This run uses the ASAP7 PDK with modified .lib files. The gates' delay, capacitance and power values were changed, so the results differ from those of the original ASAP7. The other PDK files (.lef, .gds, wire RC) are unchanged.

<file path="src/rtl/cc_position_driver_pkg.sv">
// ============================================================================
// cc_position_driver_pkg : shared encodings and constants for the position driver
// Rev 1.0
// ============================================================================
`default_nettype none

package cc_position_driver_pkg;

  typedef enum logic [1:0] {
    ST_IDLE  = 2'd0,
    ST_PLAY  = 2'd1,
    ST_CRASH = 2'd2
  } posdrv_state_t;

  localparam int unsigned SEL_UBICACION = 0;
  localparam int unsigned SEL_NADA      = 1;

  localparam int unsigned CRASH_TOGGLE_LIMIT = 5;
  localparam int unsigned CRASH_TOGGLE_WIDTH = 3;

  // Home column is the upper of the two middle columns.
  function automatic int unsigned home_index(input int unsigned width);
    return width / 2;
  endfunction

endpackage

`default_nettype wire

</file>
<file path="src/rtl/cc_blink_prescaler.sv">
// ============================================================================
// cc_blink_prescaler : free-running period counter with one-cycle terminal pulse
// Rev 1.0
// ============================================================================
`default_nettype none

module cc_blink_prescaler #(
  parameter int PERIOD = 4
) (
  input  logic clk,
  input  logic rst,
  input  logic clear,
  input  logic enable,
  output logic tick
);

  localparam int                   CNT_WIDTH = (PERIOD > 2) ? $clog2(PERIOD) : 1;
  localparam logic [CNT_WIDTH-1:0] c_last    = CNT_WIDTH'(PERIOD - 1);

  logic [CNT_WIDTH-1:0] r_count;

  always_ff @(posedge clk or posedge rst) begin
    if (rst) begin
      r_count <= '0;
    end else if (clear) begin
      r_count <= '0;
    end else if (enable) begin
      if (r_count == c_last) begin
        r_count <= '0;
      end else begin
        r_count <= r_count + 1'b1;
      end
    end
  end

  assign tick = enable && !clear && (r_count == c_last);

endmodule

`default_nettype wire

</file>
<file path="src/rtl/cc_position_driver.sv">
// ============================================================================
// cc_position_driver : player position register and IDLE/PLAY/CRASH sequencer
// Rev 1.0
// ============================================================================
`default_nettype none

module cc_position_driver
  import cc_position_driver_pkg::*;
#(
  parameter int POSDRV_DATAWIDTH    = 8,
  parameter int POSDRV_SELECTWIDTH  = 2,
  parameter int POSDRV_BLINK_PERIOD = 12500000
) (
  input  logic                          CC_POSITIONDRIVER_CLOCK_50,
  input  logic                          CC_POSITIONDRIVER_RESET_InHigh,
  input  logic                          CC_POSITIONDRIVER_start_In,
  input  logic                          CC_POSITIONDRIVER_left_In,
  input  logic                          CC_POSITIONDRIVER_right_In,
  input  logic                          CC_POSITIONDRIVER_crash_In,
  output logic [POSDRV_SELECTWIDTH-1:0] CC_POSITIONDRIVER_select_OutBUS,
  output logic [POSDRV_DATAWIDTH-1:0]   CC_POSITIONDRIVER_UBICACION_OutBUS,
  output logic [POSDRV_DATAWIDTH-1:0]   CC_POSITIONDRIVER_NADA_OutBUS,
  output logic [1:0]                    CC_POSITIONDRIVER_state_OutBUS
);

  localparam int DW = POSDRV_DATAWIDTH;
  localparam int SW = POSDRV_SELECTWIDTH;

  localparam logic [DW-1:0] c_home   = DW'(1) << home_index(DW);
  localparam logic [SW-1:0] c_sel_ub = SW'(SEL_UBICACION);
  localparam logic [SW-1:0] c_sel_na = SW'(SEL_NADA);
  localparam logic [CRASH_TOGGLE_WIDTH-1:0] c_toggle_limit =
    CRASH_TOGGLE_WIDTH'(CRASH_TOGGLE_LIMIT);

  logic                          clk;
  logic                          rst;
  posdrv_state_t                 r_state;
  logic [DW-1:0]                 r_pos;
  logic [SW-1:0]                 r_select;
  logic [CRASH_TOGGLE_WIDTH-1:0] r_toggles;
  logic                          w_crash_entry;
  logic                          w_blink_tick;
  logic                          w_move_left;
  logic                          w_move_right;

  assign clk = CC_POSITIONDRIVER_CLOCK_50;
  assign rst = CC_POSITIONDRIVER_RESET_InHigh;

  assign w_crash_entry = (r_state == ST_PLAY) && CC_POSITIONDRIVER_crash_In;
  assign w_move_left   = CC_POSITIONDRIVER_left_In && !CC_POSITIONDRIVER_right_In;
  assign w_move_right  = CC_POSITIONDRIVER_right_In && !CC_POSITIONDRIVER_left_In;

  cc_blink_prescaler #(
    .PERIOD (POSDRV_BLINK_PERIOD)
  ) u_blink (
    .clk    (clk),
    .rst    (rst),
    .clear  (w_crash_entry),
    .enable (r_state == ST_CRASH),
    .tick   (w_blink_tick)
  );

  always_ff @(posedge clk or posedge rst) begin
    if (rst) begin
      r_state   <= ST_IDLE;
      r_pos     <= c_home;
      r_select  <= c_sel_ub;
      r_toggles <= '0;
    end else begin
      case (r_state)
        ST_IDLE: begin
          r_pos    <= c_home;
          r_select <= c_sel_ub;
          if (CC_POSITIONDRIVER_start_In) begin
            r_state <= ST_PLAY;
          end
        end

        ST_PLAY: begin
          // Crash wins over any same-cycle move so the collision column is kept.
          if (CC_POSITIONDRIVER_crash_In) begin
            r_state   <= ST_CRASH;
            r_select  <= c_sel_ub;
            r_toggles <= '0;
          end else if (w_move_left) begin
            if (!r_pos[DW-1]) begin
              r_pos <= r_pos << 1;
            end
          end else if (w_move_right) begin
            if (!r_pos[0]) begin
              r_pos <= r_pos >> 1;
            end
          end
        end

        ST_CRASH: begin
          if (w_blink_tick) begin
            if (r_toggles == c_toggle_limit) begin
              r_state  <= ST_IDLE;
              r_pos    <= c_home;
              r_select <= c_sel_ub;
            end else begin
              r_select  <= (r_select == c_sel_ub) ? c_sel_na : c_sel_ub;
              r_toggles <= r_toggles + 1'b1;
            end
          end
        end

        default: begin
          r_state  <= ST_IDLE;
          r_pos    <= c_home;
          r_select <= c_sel_ub;
        end
      endcase
    end
  end

  assign CC_POSITIONDRIVER_select_OutBUS     = r_select;
  assign CC_POSITIONDRIVER_UBICACION_OutBUS  = r_pos;
  assign CC_POSITIONDRIVER_NADA_OutBUS       = '0;
  assign CC_POSITIONDRIVER_state_OutBUS      = r_state;

endmodule

`default_nettype wire

</file>
<file path="config.mk">
export PLATFORM = asap7
export DESIGN_NAME = cc_position_driver
export DESIGN_NICKNAME = d
export VERILOG_FILES = /design/src/rtl/cc_position_driver_pkg.sv /design/src/rtl/cc_blink_prescaler.sv /design/src/rtl/cc_position_driver.sv
export SDC_FILE = /design/constraint.sdc
export NUM_CORES = 1
export LEC_CHECK = 0
export BC_NLDM_LIB_FILES = /design/modified/asap7sc7p5t_AO_RVT_FF_nldm_211120.lib /design/modified/asap7sc7p5t_INVBUF_RVT_FF_nldm_220122.lib /design/modified/asap7sc7p5t_OA_RVT_FF_nldm_211120.lib /design/modified/asap7sc7p5t_SIMPLE_RVT_FF_nldm_211120.lib /design/modified/asap7sc7p5t_SEQ_RVT_FF_nldm_220123.lib
export BUFFER_PORTS_ARGS = -buffer_cell BUFx3_ASAP7_75t_R
export CORE_AREA = 1 1 10 9.3
export CORNER = BC
export DETAILED_ROUTE_END_ITERATION = 8
export DIE_AREA = 0 0 11 10.3
export GPL_TIMING_DRIVEN = 0
export HOLD_SLACK_MARGIN = 6.0
export PLACE_DENSITY = 0.76
export SETUP_SLACK_MARGIN = 30.0
export SYNTH_ARGS = -nofsm -noshare
export SYNTH_HDL_FRONTEND = slang
export SYNTH_SLANG_ARGS = --single-unit
</file>
<file path="constraint.sdc">
# times in ps, capacitances in fF
create_clock -name CC_POSITIONDRIVER_CLOCK_50 -period 280 [get_ports CC_POSITIONDRIVER_CLOCK_50]
set_input_delay 14 -clock CC_POSITIONDRIVER_CLOCK_50 [delete_from_list [all_inputs] [get_ports CC_POSITIONDRIVER_CLOCK_50]]
set_output_delay 14 -clock CC_POSITIONDRIVER_CLOCK_50 [all_outputs]
set_load 1 [all_outputs]
</file>
<file path="asap7_excerpts/config.mk">
# Excerpt of asap7/config.mk
# A value set with ?= is a default, which the design's own settings replace.
export DONT_USE_CELLS          = *x1p*_ASAP7* *xp*_ASAP7*
export DONT_USE_CELLS          += SDF* ICG*
export PLACE_DENSITY ?= 0.60
export MIN_ROUTING_LAYER       ?= M2
export MIN_CLK_ROUTING_LAYER   ?= M4
export MAX_ROUTING_LAYER       ?= M7
</file>
<file path="asap7_excerpts/tech.lef">
# Excerpt of asap7/lef/asap7_tech_1x_201209.lef
LAYER M1
  TYPE ROUTING ;
  DIRECTION VERTICAL ;
  PITCH 0.036 ;
  WIDTH 0.018 ;
END M1
LAYER M2
  TYPE ROUTING ;
  DIRECTION HORIZONTAL ;
  WIDTH 0.018 ;
  PITCH 0.045 0.036 ;
END M2
LAYER M3
  TYPE ROUTING ;
  DIRECTION VERTICAL ;
  PITCH 0.036 ;
  WIDTH 0.018 ;
END M3
LAYER M4
  TYPE ROUTING ;
  DIRECTION HORIZONTAL ;
  PITCH 0.048 ;
  WIDTH 0.024 ;
END M4
LAYER M5
  TYPE ROUTING ;
  DIRECTION VERTICAL ;
  PITCH 0.048 ;
  WIDTH 0.024 ;
END M5
LAYER M6
  TYPE ROUTING ;
  DIRECTION HORIZONTAL ;
  PITCH 0.064 ;
  WIDTH 0.032 ;
END M6
LAYER M7
  TYPE ROUTING ;
  DIRECTION VERTICAL ;
  PITCH 0.064 ;
  WIDTH 0.032 ;
  TYPE ROUTING ;
  DIRECTION VERTICAL ;
END M7
# Excerpt of asap7/lef/asap7sc7p5t_28_R_1x_220121a.lef
SITE asap7sc7p5t
  CLASS CORE ;
  SIZE 0.054 BY 0.270 ;
END asap7sc7p5t
</file>
<file path="asap7_excerpts/setRC.tcl">
# Excerpt of asap7/setRC.tcl
# kohm/um and fF/um, for estimates until the routed wires are extracted.
set_layer_rc -layer M2 -resistance 4.62311E-02 -capacitance 1.84542E-01
set_layer_rc -layer M3 -resistance 3.63251E-02 -capacitance 1.53955E-01
set_layer_rc -layer M4 -resistance 2.03083E-02 -capacitance 1.89434E-01
set_layer_rc -layer M5 -resistance 1.93005E-02 -capacitance 1.71593E-01
set_layer_rc -layer M6 -resistance 1.18619E-02 -capacitance 1.76146E-01
set_layer_rc -layer M7 -resistance 1.25311E-02 -capacitance 1.47030E-01
set_wire_rc -signal -resistance 3.23151E-02 -capacitance 1.73323E-01
set_wire_rc -clock -resistance 5.13971E-02 -capacitance 1.44549E-01
</file>
<file path="asap7_excerpts/modified/cells.lib">
/* Modified .lib (not the original ASAP7 values) */
/* An excerpt, not the whole library; the values are the modified ones that the flow read. It holds,
   for a selection of cell families, the type with the most instances after synthesis of run 1. Some
   cells of the worst setup path after synthesis of run 1 are included. Some of that path's arcs
   have their delay table, with only the index points near the path's slews and loads. Of an arc's
   conditions, only those that set its delay on the path are kept. The other tables are samples, cut
   to their first index points. Units and nominal conditions, the same in each file, are given once.
   Other cells, attributes and tables are omitted. */
/* /design/modified/asap7sc7p5t_AO_RVT_FF_nldm_211120.lib (modified) */
library (asap7sc7p5t_AO_RVT_FF_nldm_211120) {
  delay_model : table_lookup;
  capacitive_load_unit (1,ff);
  leakage_power_unit : "1pW";
  time_unit : "1ps";
  voltage_unit : "1V";
  nom_voltage : 0.77;
  lu_table_template (delay_template_7x7_x1) {
    variable_1 : input_net_transition;
    variable_2 : total_output_net_capacitance;
  }
  power_lut_template (power_template_7x7_x1) {
    variable_1 : input_transition_time;
    variable_2 : total_output_net_capacitance;
  }
  cell (AO21x1_ASAP7_75t_R) {
    area : 0.08748;
    leakage_power () {
      value : 110.72;
    }
    pin (Y) {
      direction : output;
      function : "(A1 * A2) + (B)";
      timing () {
        related_pin : "A1";
        timing_sense : positive_unate;
        timing_type : combinational;
        cell_rise (delay_template_7x7_x1) {
          index_1 ("5, 10, 20");
          index_2 ("0.72, 1.44, 2.88");
          values ( \
            "10.5827, 12.535, 16.0319", \
            "11.3363, 13.2917, 16.7839", \
            "12.5839, 14.5751, 18.1045" \
          );
        }
      }
      internal_power () {
        related_pin : "B";
        when : "(!A1 * !A2)";
        rise_power (power_template_7x7_x1) {
          index_1 ("5, 10, 20");
          index_2 ("0.72, 1.44");
          values ( \
            "0.11958, 0.125206", \
            "0.113839, 0.118468", \
            "0.110477, 0.114673" \
          );
        }
      }
    }
    pin (A1) {
      direction : input;
      capacitance : 0.589008;
    }
    pin (A2) {
      direction : input;
      capacitance : 0.602464;
    }
    pin (B) {
      direction : input;
      capacitance : 0.60274;
    }
  }
}
/* /design/modified/asap7sc7p5t_INVBUF_RVT_FF_nldm_220122.lib (modified) */
library (asap7sc7p5t_INVBUF_RVT_FF_nldm_211120) {
  lu_table_template (delay_template_7x7_x1) {
    variable_1 : input_net_transition;
    variable_2 : total_output_net_capacitance;
  }
  cell (BUFx2_ASAP7_75t_R) {
    area : 0.0729;
    leakage_power () {
      value : 133.947;
    }
    pin (Y) {
      direction : output;
      function : "A";
    }
    pin (A) {
      direction : input;
      capacitance : 0.525108;
    }
  }
  cell (BUFx6f_ASAP7_75t_R) {
    area : 0.1458;
    pin (Y) {
      direction : output;
      function : "A";
      timing () {
        related_pin : "A";
        timing_sense : positive_unate;
        timing_type : combinational;
        cell_rise (delay_template_7x7_x1) {
          index_1 ("10, 20");
          index_2 ("5.76, 11.52");
          values ( \
            "16.6121, 19.9609", \
            "19.5501, 22.9134" \
          );
        }
        cell_fall (delay_template_7x7_x1) {
          index_1 ("10, 20");
          index_2 ("2.88, 5.76");
          values ( \
            "15.3699, 17.2317", \
            "18.9067, 20.7974" \
          );
        }
      }
    }
    pin (A) {
      direction : input;
      capacitance : 1.21318;
    }
  }
  cell (INVx1_ASAP7_75t_R) {
    area : 0.04374;
    leakage_power () {
      value : 45.0104;
    }
    pin (Y) {
      direction : output;
      function : "!A";
      timing () {
        related_pin : "A";
        timing_sense : negative_unate;
        timing_type : combinational;
        cell_rise (delay_template_7x7_x1) {
          index_1 ("5, 10, 20");
          index_2 ("0.72, 1.44");
          values ( \
            "4.06697, 5.61338", \
            "5.22433, 6.9302", \
            "6.86221, 9.12813" \
          );
        }
      }
    }
    pin (A) {
      direction : input;
      capacitance : 0.772599;
    }
  }
}
/* /design/modified/asap7sc7p5t_OA_RVT_FF_nldm_211120.lib (modified) */
library (asap7sc7p5t_OA_RVT_FF_nldm_211120) {
  lu_table_template (delay_template_7x7_x1) {
    variable_1 : input_net_transition;
    variable_2 : total_output_net_capacitance;
  }
  cell (OA21x2_ASAP7_75t_R) {
    area : 0.10206;
    leakage_power () {
      value : 107.738;
    }
    pin (Y) {
      direction : output;
      function : "(A1 * B) + (A2 * B)";
    }
    pin (A1) {
      direction : input;
      capacitance : 0.816231;
    }
    pin (A2) {
      direction : input;
      capacitance : 0.856007;
    }
    pin (B) {
      direction : input;
      capacitance : 0.839944;
    }
  }
  cell (OA22x2_ASAP7_75t_R) {
    area : 0.1458;
    pin (Y) {
      direction : output;
      function : "(A1 * B1) + (A1 * B2) + (A2 * B1) + (A2 * B2)";
      timing () {
        related_pin : "A2";
        timing_sense : positive_unate;
        timing_type : combinational;
        when : "(!A1 * B1 * !B2)";
        cell_rise (delay_template_7x7_x1) {
          index_1 ("10, 20");
          index_2 ("1.44, 2.88");
          values ( \
            "22.5492, 25.7555", \
            "26.0812, 29.3299" \
          );
        }
      }
    }
    pin (A1) {
      direction : input;
      capacitance : 0.806274;
    }
    pin (A2) {
      direction : input;
      capacitance : 0.85746;
    }
    pin (B1) {
      direction : input;
      capacitance : 0.743428;
    }
    pin (B2) {
      direction : input;
      capacitance : 0.816032;
    }
  }
}
/* /design/modified/asap7sc7p5t_SIMPLE_RVT_FF_nldm_211120.lib (modified) */
library (asap7sc7p5t_SIMPLE_RVT_FF_nldm_250407) {
  lu_table_template (delay_template_7x7) {
    variable_1 : input_net_transition;
    variable_2 : total_output_net_capacitance;
  }
  power_lut_template (power_template_7x7) {
    variable_1 : input_transition_time;
    variable_2 : total_output_net_capacitance;
  }
  cell (AND2x2_ASAP7_75t_R) {
    area : 0.08748;
    cell_leakage_power : 84.9922;
    leakage_power () {
      value : 84.9922;
    }
    pin (Y) {
      direction : output;
      function : "(A * B)";
    }
    pin (A) {
      direction : input;
      capacitance : 0.531595;
    }
    pin (B) {
      direction : input;
      capacitance : 0.54239;
    }
  }
  cell (AND4x1_ASAP7_75t_R) {
    area : 0.10206;
    pin (Y) {
      direction : output;
      function : "(A * B * C * D)";
      timing () {
        related_pin : "C";
        timing_sense : positive_unate;
        timing_type : combinational;
        cell_rise (delay_template_7x7) {
          index_1 ("20, 40, 80");
          index_2 ("0.72, 1.44, 2.88");
          values ( \
            "26.4605, 29.7158, 35.1736", \
            "28.9449, 32.3047, 37.8845", \
            "32.8945, 36.3283, 41.9929" \
          );
        }
      }
    }
    pin (A) {
      direction : input;
      capacitance : 0.618135;
    }
    pin (B) {
      direction : input;
      capacitance : 0.577027;
    }
    pin (C) {
      direction : input;
      capacitance : 0.575384;
    }
    pin (D) {
      direction : input;
      capacitance : 0.592253;
    }
  }
  cell (NAND2x1_ASAP7_75t_R) {
    area : 0.08748;
    cell_leakage_power : 122.678;
    leakage_power () {
      value : 122.678;
    }
    pin (Y) {
      direction : output;
      function : "(!A) + (!B)";
      timing () {
        related_pin : "A";
        timing_sense : negative_unate;
        timing_type : combinational;
        cell_rise (delay_template_7x7) {
          index_1 ("5, 10, 20");
          index_2 ("0.72, 1.44, 2.88");
          values ( \
            "6.9019, 8.68391, 12.1479", \
            "8.36064, 10.1533, 13.6409", \
            "10.9419, 13.0749, 16.7" \
          );
        }
      }
    }
    pin (A) {
      direction : input;
      capacitance : 1.1653;
    }
    pin (B) {
      direction : input;
      capacitance : 1.16699;
    }
  }
  cell (NOR2x1_ASAP7_75t_R) {
    area : 0.08748;
    cell_leakage_power : 64.6808;
    leakage_power () {
      value : 64.6808;
    }
    pin (Y) {
      direction : output;
      function : "(!A * !B)";
      timing () {
        related_pin : "A";
        timing_sense : negative_unate;
        timing_type : combinational;
        cell_rise (delay_template_7x7) {
          index_1 ("5, 10, 20");
          index_2 ("0.72, 1.44");
          values ( \
            "7.07036, 9.03887", \
            "8.34035, 10.3717", \
            "9.97651, 12.3984" \
          );
        }
      }
    }
    pin (A) {
      direction : input;
      capacitance : 1.23107;
    }
    pin (B) {
      direction : input;
      capacitance : 1.24773;
    }
  }
  cell (OR3x1_ASAP7_75t_R) {
    area : 0.08748;
    cell_leakage_power : 106.298;
    leakage_power () {
      value : 106.298;
    }
    pin (Y) {
      direction : output;
      function : "(A) + (B) + (C)";
      internal_power () {
        related_pin : "C";
        rise_power (power_template_7x7) {
          index_1 ("5, 10, 20");
          index_2 ("0.72, 1.44, 2.88");
          values ( \
            "0.474639, 0.490171, 0.502919", \
            "0.462823, 0.475174, 0.489803", \
            "0.451739, 0.462783, 0.476396" \
          );
        }
      }
    }
    pin (A) {
      direction : input;
      capacitance : 0.607936;
    }
    pin (B) {
      direction : input;
      capacitance : 0.570264;
    }
    pin (C) {
      direction : input;
      capacitance : 0.601029;
    }
  }
  cell (OR5x1_ASAP7_75t_R) {
    area : 0.11664;
    pin (Y) {
      direction : output;
      function : "(A) + (B) + (C) + (D) + (E)";
      timing () {
        related_pin : "E";
        timing_sense : positive_unate;
        timing_type : combinational;
        cell_fall (delay_template_7x7) {
          index_1 ("5, 10, 20");
          index_2 ("2.88, 5.76");
          values ( \
            "30.673, 37.2186", \
            "31.3187, 37.8594", \
            "32.4349, 38.9659" \
          );
        }
      }
    }
    pin (A) {
      direction : input;
      capacitance : 0.527626;
    }
    pin (B) {
      direction : input;
      capacitance : 0.485905;
    }
    pin (C) {
      direction : input;
      capacitance : 0.484041;
    }
    pin (D) {
      direction : input;
      capacitance : 0.484418;
    }
    pin (E) {
      direction : input;
      capacitance : 0.522334;
    }
  }
  cell (OR5x2_ASAP7_75t_R) {
    area : 0.13122;
    pin (Y) {
      direction : output;
      function : "(A) + (B) + (C) + (D) + (E)";
      timing () {
        related_pin : "C";
        timing_sense : positive_unate;
        timing_type : combinational;
        cell_fall (delay_template_7x7) {
          index_1 ("5, 10, 20");
          index_2 ("1.44, 2.88, 5.76");
          values ( \
            "28.4647, 31.2252, 35.6341", \
            "29.2125, 31.974, 36.3813", \
            "30.5903, 33.347, 37.7553" \
          );
        }
      }
    }
    pin (A) {
      direction : input;
      capacitance : 0.527555;
    }
    pin (B) {
      direction : input;
      capacitance : 0.485965;
    }
    pin (C) {
      direction : input;
      capacitance : 0.484115;
    }
    pin (D) {
      direction : input;
      capacitance : 0.484;
    }
    pin (E) {
      direction : input;
      capacitance : 0.523035;
    }
  }
  cell (TIEHIx1_ASAP7_75t_R) {
    area : 0.04374;
    cell_leakage_power : 1.15889;
    leakage_power () {
      value : 1.15889;
    }
    pin (H) {
      direction : output;
      function : "1";
    }
  }
  cell (XNOR2x2_ASAP7_75t_R) {
    area : 0.16038;
    cell_leakage_power : 233.091;
    leakage_power () {
      value : 233.091;
    }
    pin (Y) {
      direction : output;
      function : "(A * B) + (!A * !B)";
      timing () {
        related_pin : "A";
        timing_sense : non_unate;
        timing_type : combinational;
        cell_rise (delay_template_7x7) {
          index_1 ("5, 10");
          index_2 ("1.44, 2.88, 5.76");
          values ( \
            "14.5147, 16.1019, 18.9514", \
            "15.3235, 16.9144, 19.7611" \
          );
        }
      }
    }
    pin (A) {
      direction : input;
      capacitance : 1.3528;
    }
    pin (B) {
      direction : input;
      capacitance : 1.26792;
    }
  }
}
/* /design/modified/asap7sc7p5t_SEQ_RVT_FF_nldm_220123.lib (modified) */
library (asap7sc7p5t_SEQ_RVT_FF_nldm_220123) {
  lu_table_template (delay_template_7x7) {
    variable_1 : input_net_transition;
    variable_2 : total_output_net_capacitance;
  }
  power_lut_template (passive_power_template_7x1) {
    variable_1 : input_transition_time;
  }
  cell (DFFASRHQNx1_ASAP7_75t_R) {
    area : 0.37908;
    leakage_power () {
      value : 163.977;
    }
    pin (QN) {
      direction : output;
      function : "IQN";
      timing () {
        related_pin : "CLK";
        timing_sense : non_unate;
        timing_type : rising_edge;
        cell_fall (delay_template_7x7) {
          index_1 ("5, 10");
          index_2 ("0.72, 1.44");
          values ( \
            "29.9484, 33.1614", \
            "31.2048, 34.4219" \
          );
        }
      }
    }
    pin (CLK) {
      direction : input;
      capacitance : 0.659129;
      internal_power () {
        when : "(!D * !RESETN * !SETN * !QN)";
        rise_power (passive_power_template_7x1) {
          index_1 ("5, 10");
          values ( \
            "0.398055, 0.392295" \
          );
        }
      }
    }
    pin (D) {
      direction : input;
      capacitance : 0.816692;
    }
    pin (RESETN) {
      direction : input;
      capacitance : 1.05181;
    }
    pin (SETN) {
      direction : input;
      capacitance : 1.52544;
    }
    ff (IQN,IQNN) {
      clear : "!SETN";
      clocked_on : "CLK";
      next_state : "!D";
      preset : "!RESETN";
    }
  }
}
</file>
The following results are with the modified .lib, not the original.
[Word level (Yosys, flattened, before mapping)]
Cells that the tools add are included.
Word-level totals
  flip-flop bits (word level): 39
  input bits: 6
  word-level logic and storage cells: 65
Operators by class
  $add $sub $neg: 2
  eq/ne operators: 13
  muxes and demuxes: 25
  reduce and logical (&&, ||, !) cells: 18
Operator list (count)
  $mux W24: 3
  $mux W8: 7
  $add A24 B1 Y24 const B: 1
  $eq A24 B24 Y1 const B: 1
  $pmux W8 S2: 1
  $mux W2: 6
  $ne A2 B2 Y1 const B: 6
  $reduce_and A5 Y1: 2
  $mux W3: 3
  $ne A3 B3 Y1 const B: 3
  $reduce_and A4 Y1: 2
  $pmux W2 S3: 1
  $pmux W3 S2: 1
  $reduce_and A6 Y1: 1
  $logic_and A1 B1 Y1: 5
  $logic_not A2 Y1: 2
  $pmux W2 S2: 1
  $reduce_bool A2 Y1: 2
  $add A3 B1 Y3 const B: 1
  $eq A3 B3 Y1 const B: 1
  $logic_not A1 Y1: 3
  $eq A2 B1 Y1 const B: 1
  $eq A2 B2 Y1 const B: 1
  $mux W1: 2
  $reduce_and A2 Y1: 1

[Depth between registers and ports, before layout]
Gate-level depths: netlist of run 1.
  word-level depth: 7
  depth in mapped cells: 7
  mapped depth without buffers: 5

[Hierarchy]
A second synthesis of run 1 with hierarchy kept.
Unflattened totals
  cell total of the unflattened synthesis: 263
  area total of the unflattened synthesis: 36.304 sq um
Modules (own cells, without submodules)
  cc_blink_prescaler: times used 1, cells each 154, area each 21.972 sq um, sequential area each 9.098 sq um
  cc_position_driver: times used 1, cells each 109, area each 14.332 sq um, sequential area each 5.307 sq um

[Worst setup path before layout of run 1]
OpenSTA, ideal clock, no wires.
  path type: register -> register
  from: reg u_blink.r_count[4]
  to: reg r_pos[4], in the netlist CC_POSITIONDRIVER_UBICACION_OutBUS[4]
  data arrival time: 224.6 ps
  data required time: 267.8 ps
  slack: 43.2 ps
  cell stages (with the launch flop): 8
  path buffers: 2
  clock period less this slack: 236.8 ps
  cells stage by stage: DFFASRHQNx1 > BUFx6f > OR5x1 > OR5x2 > OAI21x1 > AND4x1 > BUFx6f > OA22x2
Between the ends
  word-level cells in the longest chain between the ends: 4
Ends and longest elaborated chain
  from (decl): RTL line cc_blink_prescaler.sv:20  | logic [CNT_WIDTH-1:0] r_count;
  from (signal assigned): RTL line cc_blink_prescaler.sv:31  | r_count <= r_count + 1'b1;
  $eq A24 B24 Y1: RTL line cc_blink_prescaler.sv:36  | assign tick = enable && !clear && (r_count == c_last);
  $logic_and A1 B1 Y1: RTL line cc_blink_prescaler.sv:36
  $ne A2 B2 Y1 (no line)
  $reduce_and A6 Y1 (no line)
  to (signal assigned): RTL line cc_position_driver.sv:66  | r_pos <= c_home;
  to (signal assigned): RTL line cc_position_driver.sv:72  | r_pos <= c_home;
  to (signal assigned): RTL line cc_position_driver.sv:87  | r_pos <= r_pos << 1;
  to (decl): RTL line cc_position_driver.sv:38  | logic [DW-1:0] r_pos;
Every way passes these cells.
A chain may end at the register's enable or synchronous reset.

[Final worst setup path of run 1]
Same ends and word-level chain as after synthesis.

[The excerpt's cells in the synthesized netlist of run 1]
Instances and area
  DFFASRHQNx1: count 38, total area 14.405 sq um
  INVx1: count 33, total area 1.443 sq um
  OR3x1: count 26, total area 2.274 sq um
  AO21x1: count 19, total area 1.662 sq um
  BUFx2: count 18, total area 1.312 sq um
  AND2x2: count 16, total area 1.400 sq um
  OA21x2: count 11, total area 1.123 sq um
  NAND2x1: count 11, total area 0.962 sq um
  NOR2x1: count 10, total area 0.875 sq um
  XNOR2x2: count 4, total area 0.642 sq um
  BUFx6f: count 3, total area 0.437 sq um
  OA22x2: count 3, total area 0.437 sq um
  OR5x1: count 3, total area 0.350 sq um
  AND4x1: count 3, total area 0.306 sq um
  OR5x2: count 2, total area 0.262 sq um
  TIEHIx1: count 1, total area 0.044 sq um
  other types (16): count 71, total area 8.077 sq um
  total: count 272, total area 36.013 sq um

[Slew, load and delay along the worst setup path after synthesis of run 1]
OpenSTA, ideal clock, no wires.
Start of the path
  path type: register -> register
  launch clock arrival: 0.0 ps
Arcs
  DFFASRHQNx1: arc CLK to QN, edges rise to fall, input transition 0.0 ps, load capacitance 1.21 fF, arc delay 30.9 ps, arrival at the output 30.9 ps
  BUFx6f: arc A to Y, edges fall to fall, input transition 14.4 ps, load capacitance 5.00 fF, arc delay 18.3 ps, arrival at the output 49.2 ps
  OR5x1: arc E to Y, edges fall to fall, input transition 9.0 ps, load capacitance 3.15 fF, arc delay 31.8 ps, arrival at the output 81.0 ps
  OR5x2: arc C to Y, edges fall to fall, input transition 18.5 ps, load capacitance 3.66 fF, arc delay 34.3 ps, arrival at the output 115.3 ps
  OAI21x1: arc A1 to Y, edges fall to rise, input transition 15.5 ps, load capacitance 6.48 fF, arc delay 32.9 ps, arrival at the output 148.2 ps
  AND4x1: arc C to Y, edges rise to rise, input transition 55.3 ps, load capacitance 1.21 fF, arc delay 32.8 ps, arrival at the output 181.0 ps
  BUFx6f: arc A to Y, edges rise to rise, input transition 16.0 ps, load capacitance 9.67 fF, arc delay 20.7 ps, arrival at the output 201.6 ps
  OA22x2: arc A2 to Y, edges rise to rise, input transition 15.2 ps, load capacitance 0.82 fF, arc delay 23.0 ps, arrival at the output 224.6 ps
End of the path
  data arrival time: 224.6 ps
  data required time: 267.8 ps
  slack: 43.2 ps

The following results are with the modified .lib, not the original.
==> flow_summary.toml, run 1 <==
[detailed_routing]
drc = 0
drt-vias-per-instance = 6.451
wire_per_inst_microns = 1.610
finalWirelength_microns = 660
first_iter_violations = 67
first_pass_iters = 3
detail-route-antenna-nets = 0
vias = 2645

[setup_path]
r2r_slack_ps = 47
worstPathArrival_ps = 271
cp_cell_sequence = "BUFx6f -> OR5x1 -> OR5x2 -> OAI21x1 -> AND4x1 -> BUFx6f -> OA22x2"
reg2regPathDepth = 7
reg2reg_to = "CC_POSITIONDRIVER_UBICACION_OutBUS[4]"
slowest_delay_ps = 39
crit_top_cell = "BUFx6f"
path_class = "register to register"
cp_max_fo = 6
cp-end-kind = "register"
slowest_stage = "DFFASRHQNx1"
crit_family = "simple AND/OR/NAND/NOR gates"
r2r_start = "u_blink.r_count[4]"
crit_buf_inv = 2
worstPathRequired_ps = 318
startpoint_type = "register"

[floorplan]
rows = 30
start_util_pct = 49.60
die_h_microns = 10.30
core_area_sq_um = 72.61
die_x_microns = 11
io_pins = 26
dieArea_sq_um = 113.3

[worst_hold_path]
hold_path.class = "input pin to register"
holdPathEnd = "CC_POSITIONDRIVER_UBICACION_OutBUS[1]"
min_from = "CC_POSITIONDRIVER_left_In"
whs_path_depth = 4

[place]
gp_congestion = 0.5712
dpl.hpwl_microns = 493.9
port_buffers = 15

[final_layout]
nets = 355
drive_gt1_share_pct = 31.14
finish.utilization_pct = 58.96
diodes = 0
area_delta_synth_final_pct = 18.87

[timing]
rsz0062_at_grt = "no"
setup_viol = 0
fmax_ghz = 4.294
maxSlewViolCount = 0
worst_clock_skew_ps = 4.915
fin_setup_tns_ps = 0
hold_viol = 0
max-slew-margin-rel_pct = 64.09
tightest_slew_ps = 114.9
post-route-period-util_pct = 83.18
finalCriticalPeriod_ps = 232.9

[yosys]
synth.largest_area_cell = "DFFASRHQNx1"
synth_top_area_share_pct = 40.00
synth-seq-area-share_pct = 40.00
yosysUniqueCellTypes = 32
syn_area_per_cell_sq_um = 0.1324
syn_inst = 272
synth-main-ff-cell = "DFFASRHQNx1"
syn_area_sq_um = 36.01
yosys_warnings = 1
synth_seq_cells = 38
ys_async_sr_fraction_pct = 100.0
synth_top_cells_by_area = "DFFASRHQNx1 40%, OR3x1 6.3%, AO21x1 4.6%"

[power_and_ir_drop]
comb_power_share_pct = 51.8
ir_drop_v = 0.005225
p_sw_mw = 0.3309
p_seq_share_pct = 29.2
p_sw_share_pct = 42.02
clockPowerShare_pct = 18.9
internal-power_mw = 0.4566
leakage_nw = 27.64
power-per-cell-area_nw_per_um2 = 18400

[clocking]
clockBufferDepth = 2
cts-root-buf = "BUFx2"
cts_buffers = 5
cts_tree = "done"
clk_latency_ps = 49
cts_resized = 0
clkSinkCount = 38
clk_pin_slew_ps = 39
cts-htree-levels = 2

[job]
drv_cap = 0

[grt]
grt_max_degree = 23
grt-ovfl-total = 0
grtUsageTotal_pct = 7.248
grt_pass1_wl_mm = 1.083
grt_pass1_vias = 2378

[status]
status = "completed"
[state kept, by name (all words and copies together) (netlist names)]
register                            count
u_blink.r_count                        24
CC_POSITIONDRIVER_UBICACION_OutBUS      8
r_toggles                               3
CC_POSITIONDRIVER_state_OutBUS          2
CC_POSITIONDRIVER_select_OutBUS         1
[worst max-delay path by stage]
stage	start	to	slack, ps	cells after the start
3_5_place_dp	u_blink.r_count[4]	CC_POSITIONDRIVER_UBICACION_OutBUS[4]	27	7
2_1_floorplan	u_blink.r_count[4]	CC_POSITIONDRIVER_UBICACION_OutBUS[4]	43	7
4_1_cts	u_blink.r_count[4]	CC_POSITIONDRIVER_UBICACION_OutBUS[4]	48	7
6_report	u_blink.r_count[4]	CC_POSITIONDRIVER_UBICACION_OutBUS[4]	47	7
5_1_grt	u_blink.r_count[2]	CC_POSITIONDRIVER_UBICACION_OutBUS[4]	43	7
3_3_place_gp	u_blink.r_count[4]	CC_POSITIONDRIVER_UBICACION_OutBUS[4]	27	7
[synthesized netlist by cell type, drive strengths merged (2+ instances only)]
cell type,instances
AOI211,4
NOR2,10
INV,34
XNOR2,4
OR3,27
NAND3,2
OR5,5
OR4,12
AND2,16
XOR2,2
AND4,4
AO21,19
OR2,7
OAI22,5
OA211,7
OA22,3
OAI21,5
AOI21,10
AND3,12
NAND2,11
OA21,11
DFFASRHQN,38
BUF,21
[cell type report]
type	count	area (sq um)
buffer	21	1.750
clock buffer	6	0.5978
clock inverter	2	0.1750
fill	405	29.80
inverter	34	1.516
multi-input combinational	177	18.25
sequential	38	14.41
tap	60	1.750
tie	47	2.056
timing repair buffer	25	2.304
[layout by cell type, fill, tap and decap left out]
cell type	instances
AND2x2	16
AND3x1	12
AND4x1	3
AND4x2	1
AO21x1	19
AOI211x1	4
AOI21x1	10
BUFx12	1
BUFx16f	1
BUFx2	31
BUFx3	16
BUFx6f	3
DFFASRHQNx1	38
INVx1	33
INVx3	2
INVx5	1
NAND2x1	11
NAND3x1	2
NOR2x1	10
NOR3x1	1
OA211x2	7
OA21x2	11
OA22x2	3
OAI21x1	5
OAI22x1	5
OR2x2	6
OR2x4	1
OR3x1	26
OR3x4	1
OR4x1	12
OR5x1	3
OR5x2	2
TIEHIx1	38
TIELOx1	9
XNOR2x2	4
XOR2x2	2
[through the flow]
step / std cells / hold WS (ps) / power (mW) / worst slack, ps / area (sq um)
final: 410 / 10.80 / 0.7876 / 47.09 / 42.81
after global routing: 410 / 9.658 / 0.8117 / 42.80 / 42.81
after CTS: 409 / 6.659 / 0.7872 / 47.70 / 42.73
after detailed placement: 393 / 37.48 / 0.6323 / 26.90 / 41.36
after global placement: 392 / 37.15 / 0.6277 / 26.81 / 41.04
after floorplan: 317 / 21.34 / 0.5746 / 43.19 / 37.98
[cell families after synthesis]
logic type                after synthesis  synth area share [%]
buffers and inverters                  55                 9.069
AOI/OAI and AO/OA                      64                 20.04
other                                   2                0.2429
xor gates and xnor gates                6                 2.672
DFF                                    38                 40.00
and+or+nand+nor                       107                 27.98
[layer usage]
metal	share of wire [%]	wire length (microns)	GRT usage, %	vias to the layer above
M1	-	-	-	1037
M4	10	69	1.836	22
M7	0	0	0	-
M2	36	239	17.02	1428
M6	0	0	0	0
M3	50	327	14.12	158
M5	3.3	22	2.432	0
[what timing repair did]
| item | in CTS | in global routing |
|---|---|---|
| hold buffers | 7 | 1 |
| endpoints found under the setup margin | 1 | 0 |
| endpoints found under the hold margin | 23 | 3 |
| setup buffers | 1 | 0 |
[power groups by stage]
| stage | clock network [mW] | logic [mW] | registers (mW) |
|---|---|---|---|
| finish | 0.149 | 0.408 | 0.230 |
| global route | 0.157 | 0.422 | 0.233 |
| CTS | 0.150 | 0.407 | 0.230 |
| detailed placement | 0 | 0.397 | 0.236 |
| global placement | 0 | 0.392 | 0.235 |
| floorplan | 0 | 0.342 | 0.233 |
[worst register-to-register path, delay by kind of cell (launching register included)]
kind,cells,stage delay (ps)
buffers and inverters,2,40
and+or+nand+nor,3,102
AOI/OAI and AO/OA,2,42
DFF,1,39
Note: power is estimated with default switching activity, not from simulation.
==> run 2: changes to the inputs <==
==> constraint.sdc (replaced) <==
# times in ps, capacitances in fF
create_clock -name CC_POSITIONDRIVER_CLOCK_50 -period 220 [get_ports CC_POSITIONDRIVER_CLOCK_50]
set_input_delay 11 -clock CC_POSITIONDRIVER_CLOCK_50 [delete_from_list [all_inputs] [get_ports CC_POSITIONDRIVER_CLOCK_50]]
set_output_delay 11 -clock CC_POSITIONDRIVER_CLOCK_50 [all_outputs]
set_load 1 [all_outputs]
The following results are with the modified .lib, not the original.
==> run 2 against run 1 <==
Net effect:
- non-clock buffer count grew 31
- power increased by 43%
- clock skew is 0.23 ps lower
- sequential power increased by 29%
- highest routed layer unchanged
==> flow_summary.toml, run 2 (same netlist as run 1, synthesis figures left out) <==
[grt]
grt_pass1_wl_mm = 1.169
grtUsageTotal_pct = 7.730
grt_max_degree = 23
grt_pass1_vias = 2565
grt-ovfl-total = 0

[detailed_routing]
finalWirelength_microns = 700
wl_m4_microns = 60
wire_per_inst_microns = 1.587
wl_m2_microns = 261
m3WireLength_microns = 356
detail-route-antenna-nets = 0
first_iter_violations = 58
first_pass_iters = 3
drt-vias-per-instance = 6.488
drc = 0
vias = 2861

[timing]
post-route-period-util_pct = 95.32
tightest_slew_ps = 115.5
maxSlewViolCount = 0
fmax_ghz = 4.769
hold_viol = 0
finalCriticalPeriod_ps = 209.7
setup_viol = 0
max-slew-margin-rel_pct = 63.92
whs_ps = 8.189
setup_ws_ps = 10.30
rsz0062_at_grt = "yes"
fin_setup_tns_ps = 0
worst_clock_skew_ps = 4.689

[floorplan]
dieArea_sq_um = 113.3
start_util_pct = 49.60
rows = 30
core_area_sq_um = 72.61
io_pins = 26
die_h_microns = 10.30
die_x_microns = 11

[setup_path]
cp-end-kind = "register"
cp_max_fo = 5
cp_cell_sequence = "BUFx6f -> OR5x1 -> OR5x2 -> OAI21x1 -> AND4x1 -> BUFx6f -> OA22x2"
startpoint_type = "register"
crit_top_cell = "BUFx6f"
worstPathArrival_ps = 245
worstPathRequired_ps = 255
slowest_delay_ps = 38
path_class = "register to register"
slowest_stage = "DFFASRHQNx1"

[job]
drv_cap = 0

[clocking]
clk_pin_slew_ps = 33
cts_buffers = 5
cts_tree = "done"
cts-root-buf = "BUFx2"
clockBufferDepth = 2
cts-htree-levels = 2
clk_latency_ps = 47
clkSinkCount = 38

[status]
status = "completed"

[final_layout]
multiInputGateArea_sq_um = 18.68
area_delta_synth_final_pct = 29.84
finish.utilization_pct = 64.40
top_register = "u_blink.r_count"
seq_area_sq_um = 14.41
nets = 387
final_cell_mix = "38 x DFFASRHQNx1, 38 x TIEHIx1, 38 x BUFx3, 32 x INVx1, 25 x OR3x1"
nFillCells = 382
diodes = 0
largest_reg_flops = 24
final_cell_count_no_fill = 441
drive_gt1_share_pct = 37.27

[place]
dp_cells = 393
place_ws_ps = -22.94
port_buffers = 15
dpl.hpwl_microns = 476
gp_congestion = 0.5499

[worst_hold_path]
hold_path.class = "input pin to register"

[power_and_ir_drop]
ir_drop_v = 0.007214
leakage_nw = 36.17
power-per-cell-area_nw_per_um2 = 24060
[run 2: cell types whose count changed in the layout (fill, tap and decap cells not counted), sizes merged]
cell   delta
BUF      +32
INV       -2
AOI21     +1
[run 2: critical path, delay by kind of cell, from the launching register on]
kind | cells | cell delay [ps]
flops | 1 | 38
buf+inv | 2 | 35
compound gates | 2 | 38
simple gates | 3 | 87
[run 2: layer usage]
metal  up-vias  track usage (%)  part of all wire [%]
M5           0            2.505                   3.1
M2        1577            17.63                    37
M1        1102                -                     -
M3         158            15.82                    51
M4          24            1.660                   8.6
M7           -                0                     0
M6           0                0                     0
[run 2: timing repair]
action	4_1_cts	5_1_grt
pin swaps	17	18
hold buffers	7	0
cloned	1	0
setup endpoints to repair	23	28
setup buffers	20	13
resized for setup	17	11
endpoints found under the hold margin	23	0
[run 2: cell type report]
cell class                 count  area share [%]
buffer                        21           4.553
clock buffer                   7           1.278
inverter                      34           3.274
multi-input combinational    178           39.94
sequential                    38           30.81
tap                           60           3.742
tie                           47           4.397
timing repair buffer          56           12.00
[run 2: where the power goes]
group	switching (mW)	total, mW	leakage, nW	internal [mW]
combinational	0.302	0.674	32.2	0.372
clock	0.0944	0.155	0.636	0.0607
sequential	0.0382	0.296	3.34	0.258
total	0.434	1.12	36.2	0.690
[run 2: worst paths after layout]
path / depth (start not counted) / startpoint / slack (ps) / to
worst min-delay path: 4 / CC_POSITIONDRIVER_crash_In / 8 / CC_POSITIONDRIVER_state_OutBUS[1]
max in group asynchronous: 5 / CC_POSITIONDRIVER_RESET_InHigh / 133 / u_blink.r_count[17]
worst max register to register: 7 / u_blink.r_count[4] / 10 / CC_POSITIONDRIVER_UBICACION_OutBUS[4]
worst min register to register: 1 / u_blink.r_count[22] / 40 / u_blink.r_count[22]
min in group asynchronous: 4 / CC_POSITIONDRIVER_RESET_InHigh / 19 / CC_POSITIONDRIVER_UBICACION_OutBUS[2]
worst max-delay path: 7 / u_blink.r_count[4] / 10 / CC_POSITIONDRIVER_UBICACION_OutBUS[4]
[run 2: through the flow]
stage | power [mW] | area, sq um
2_1_floorplan | 0.7309 | 38.00
3_3_place_gp | 0.7960 | 41.06
3_5_place_dp | 0.8015 | 41.38
4_1_cts | 1.083 | 45.13
5_1_grt | 1.159 | 46.76
6_report | 1.125 | 46.76
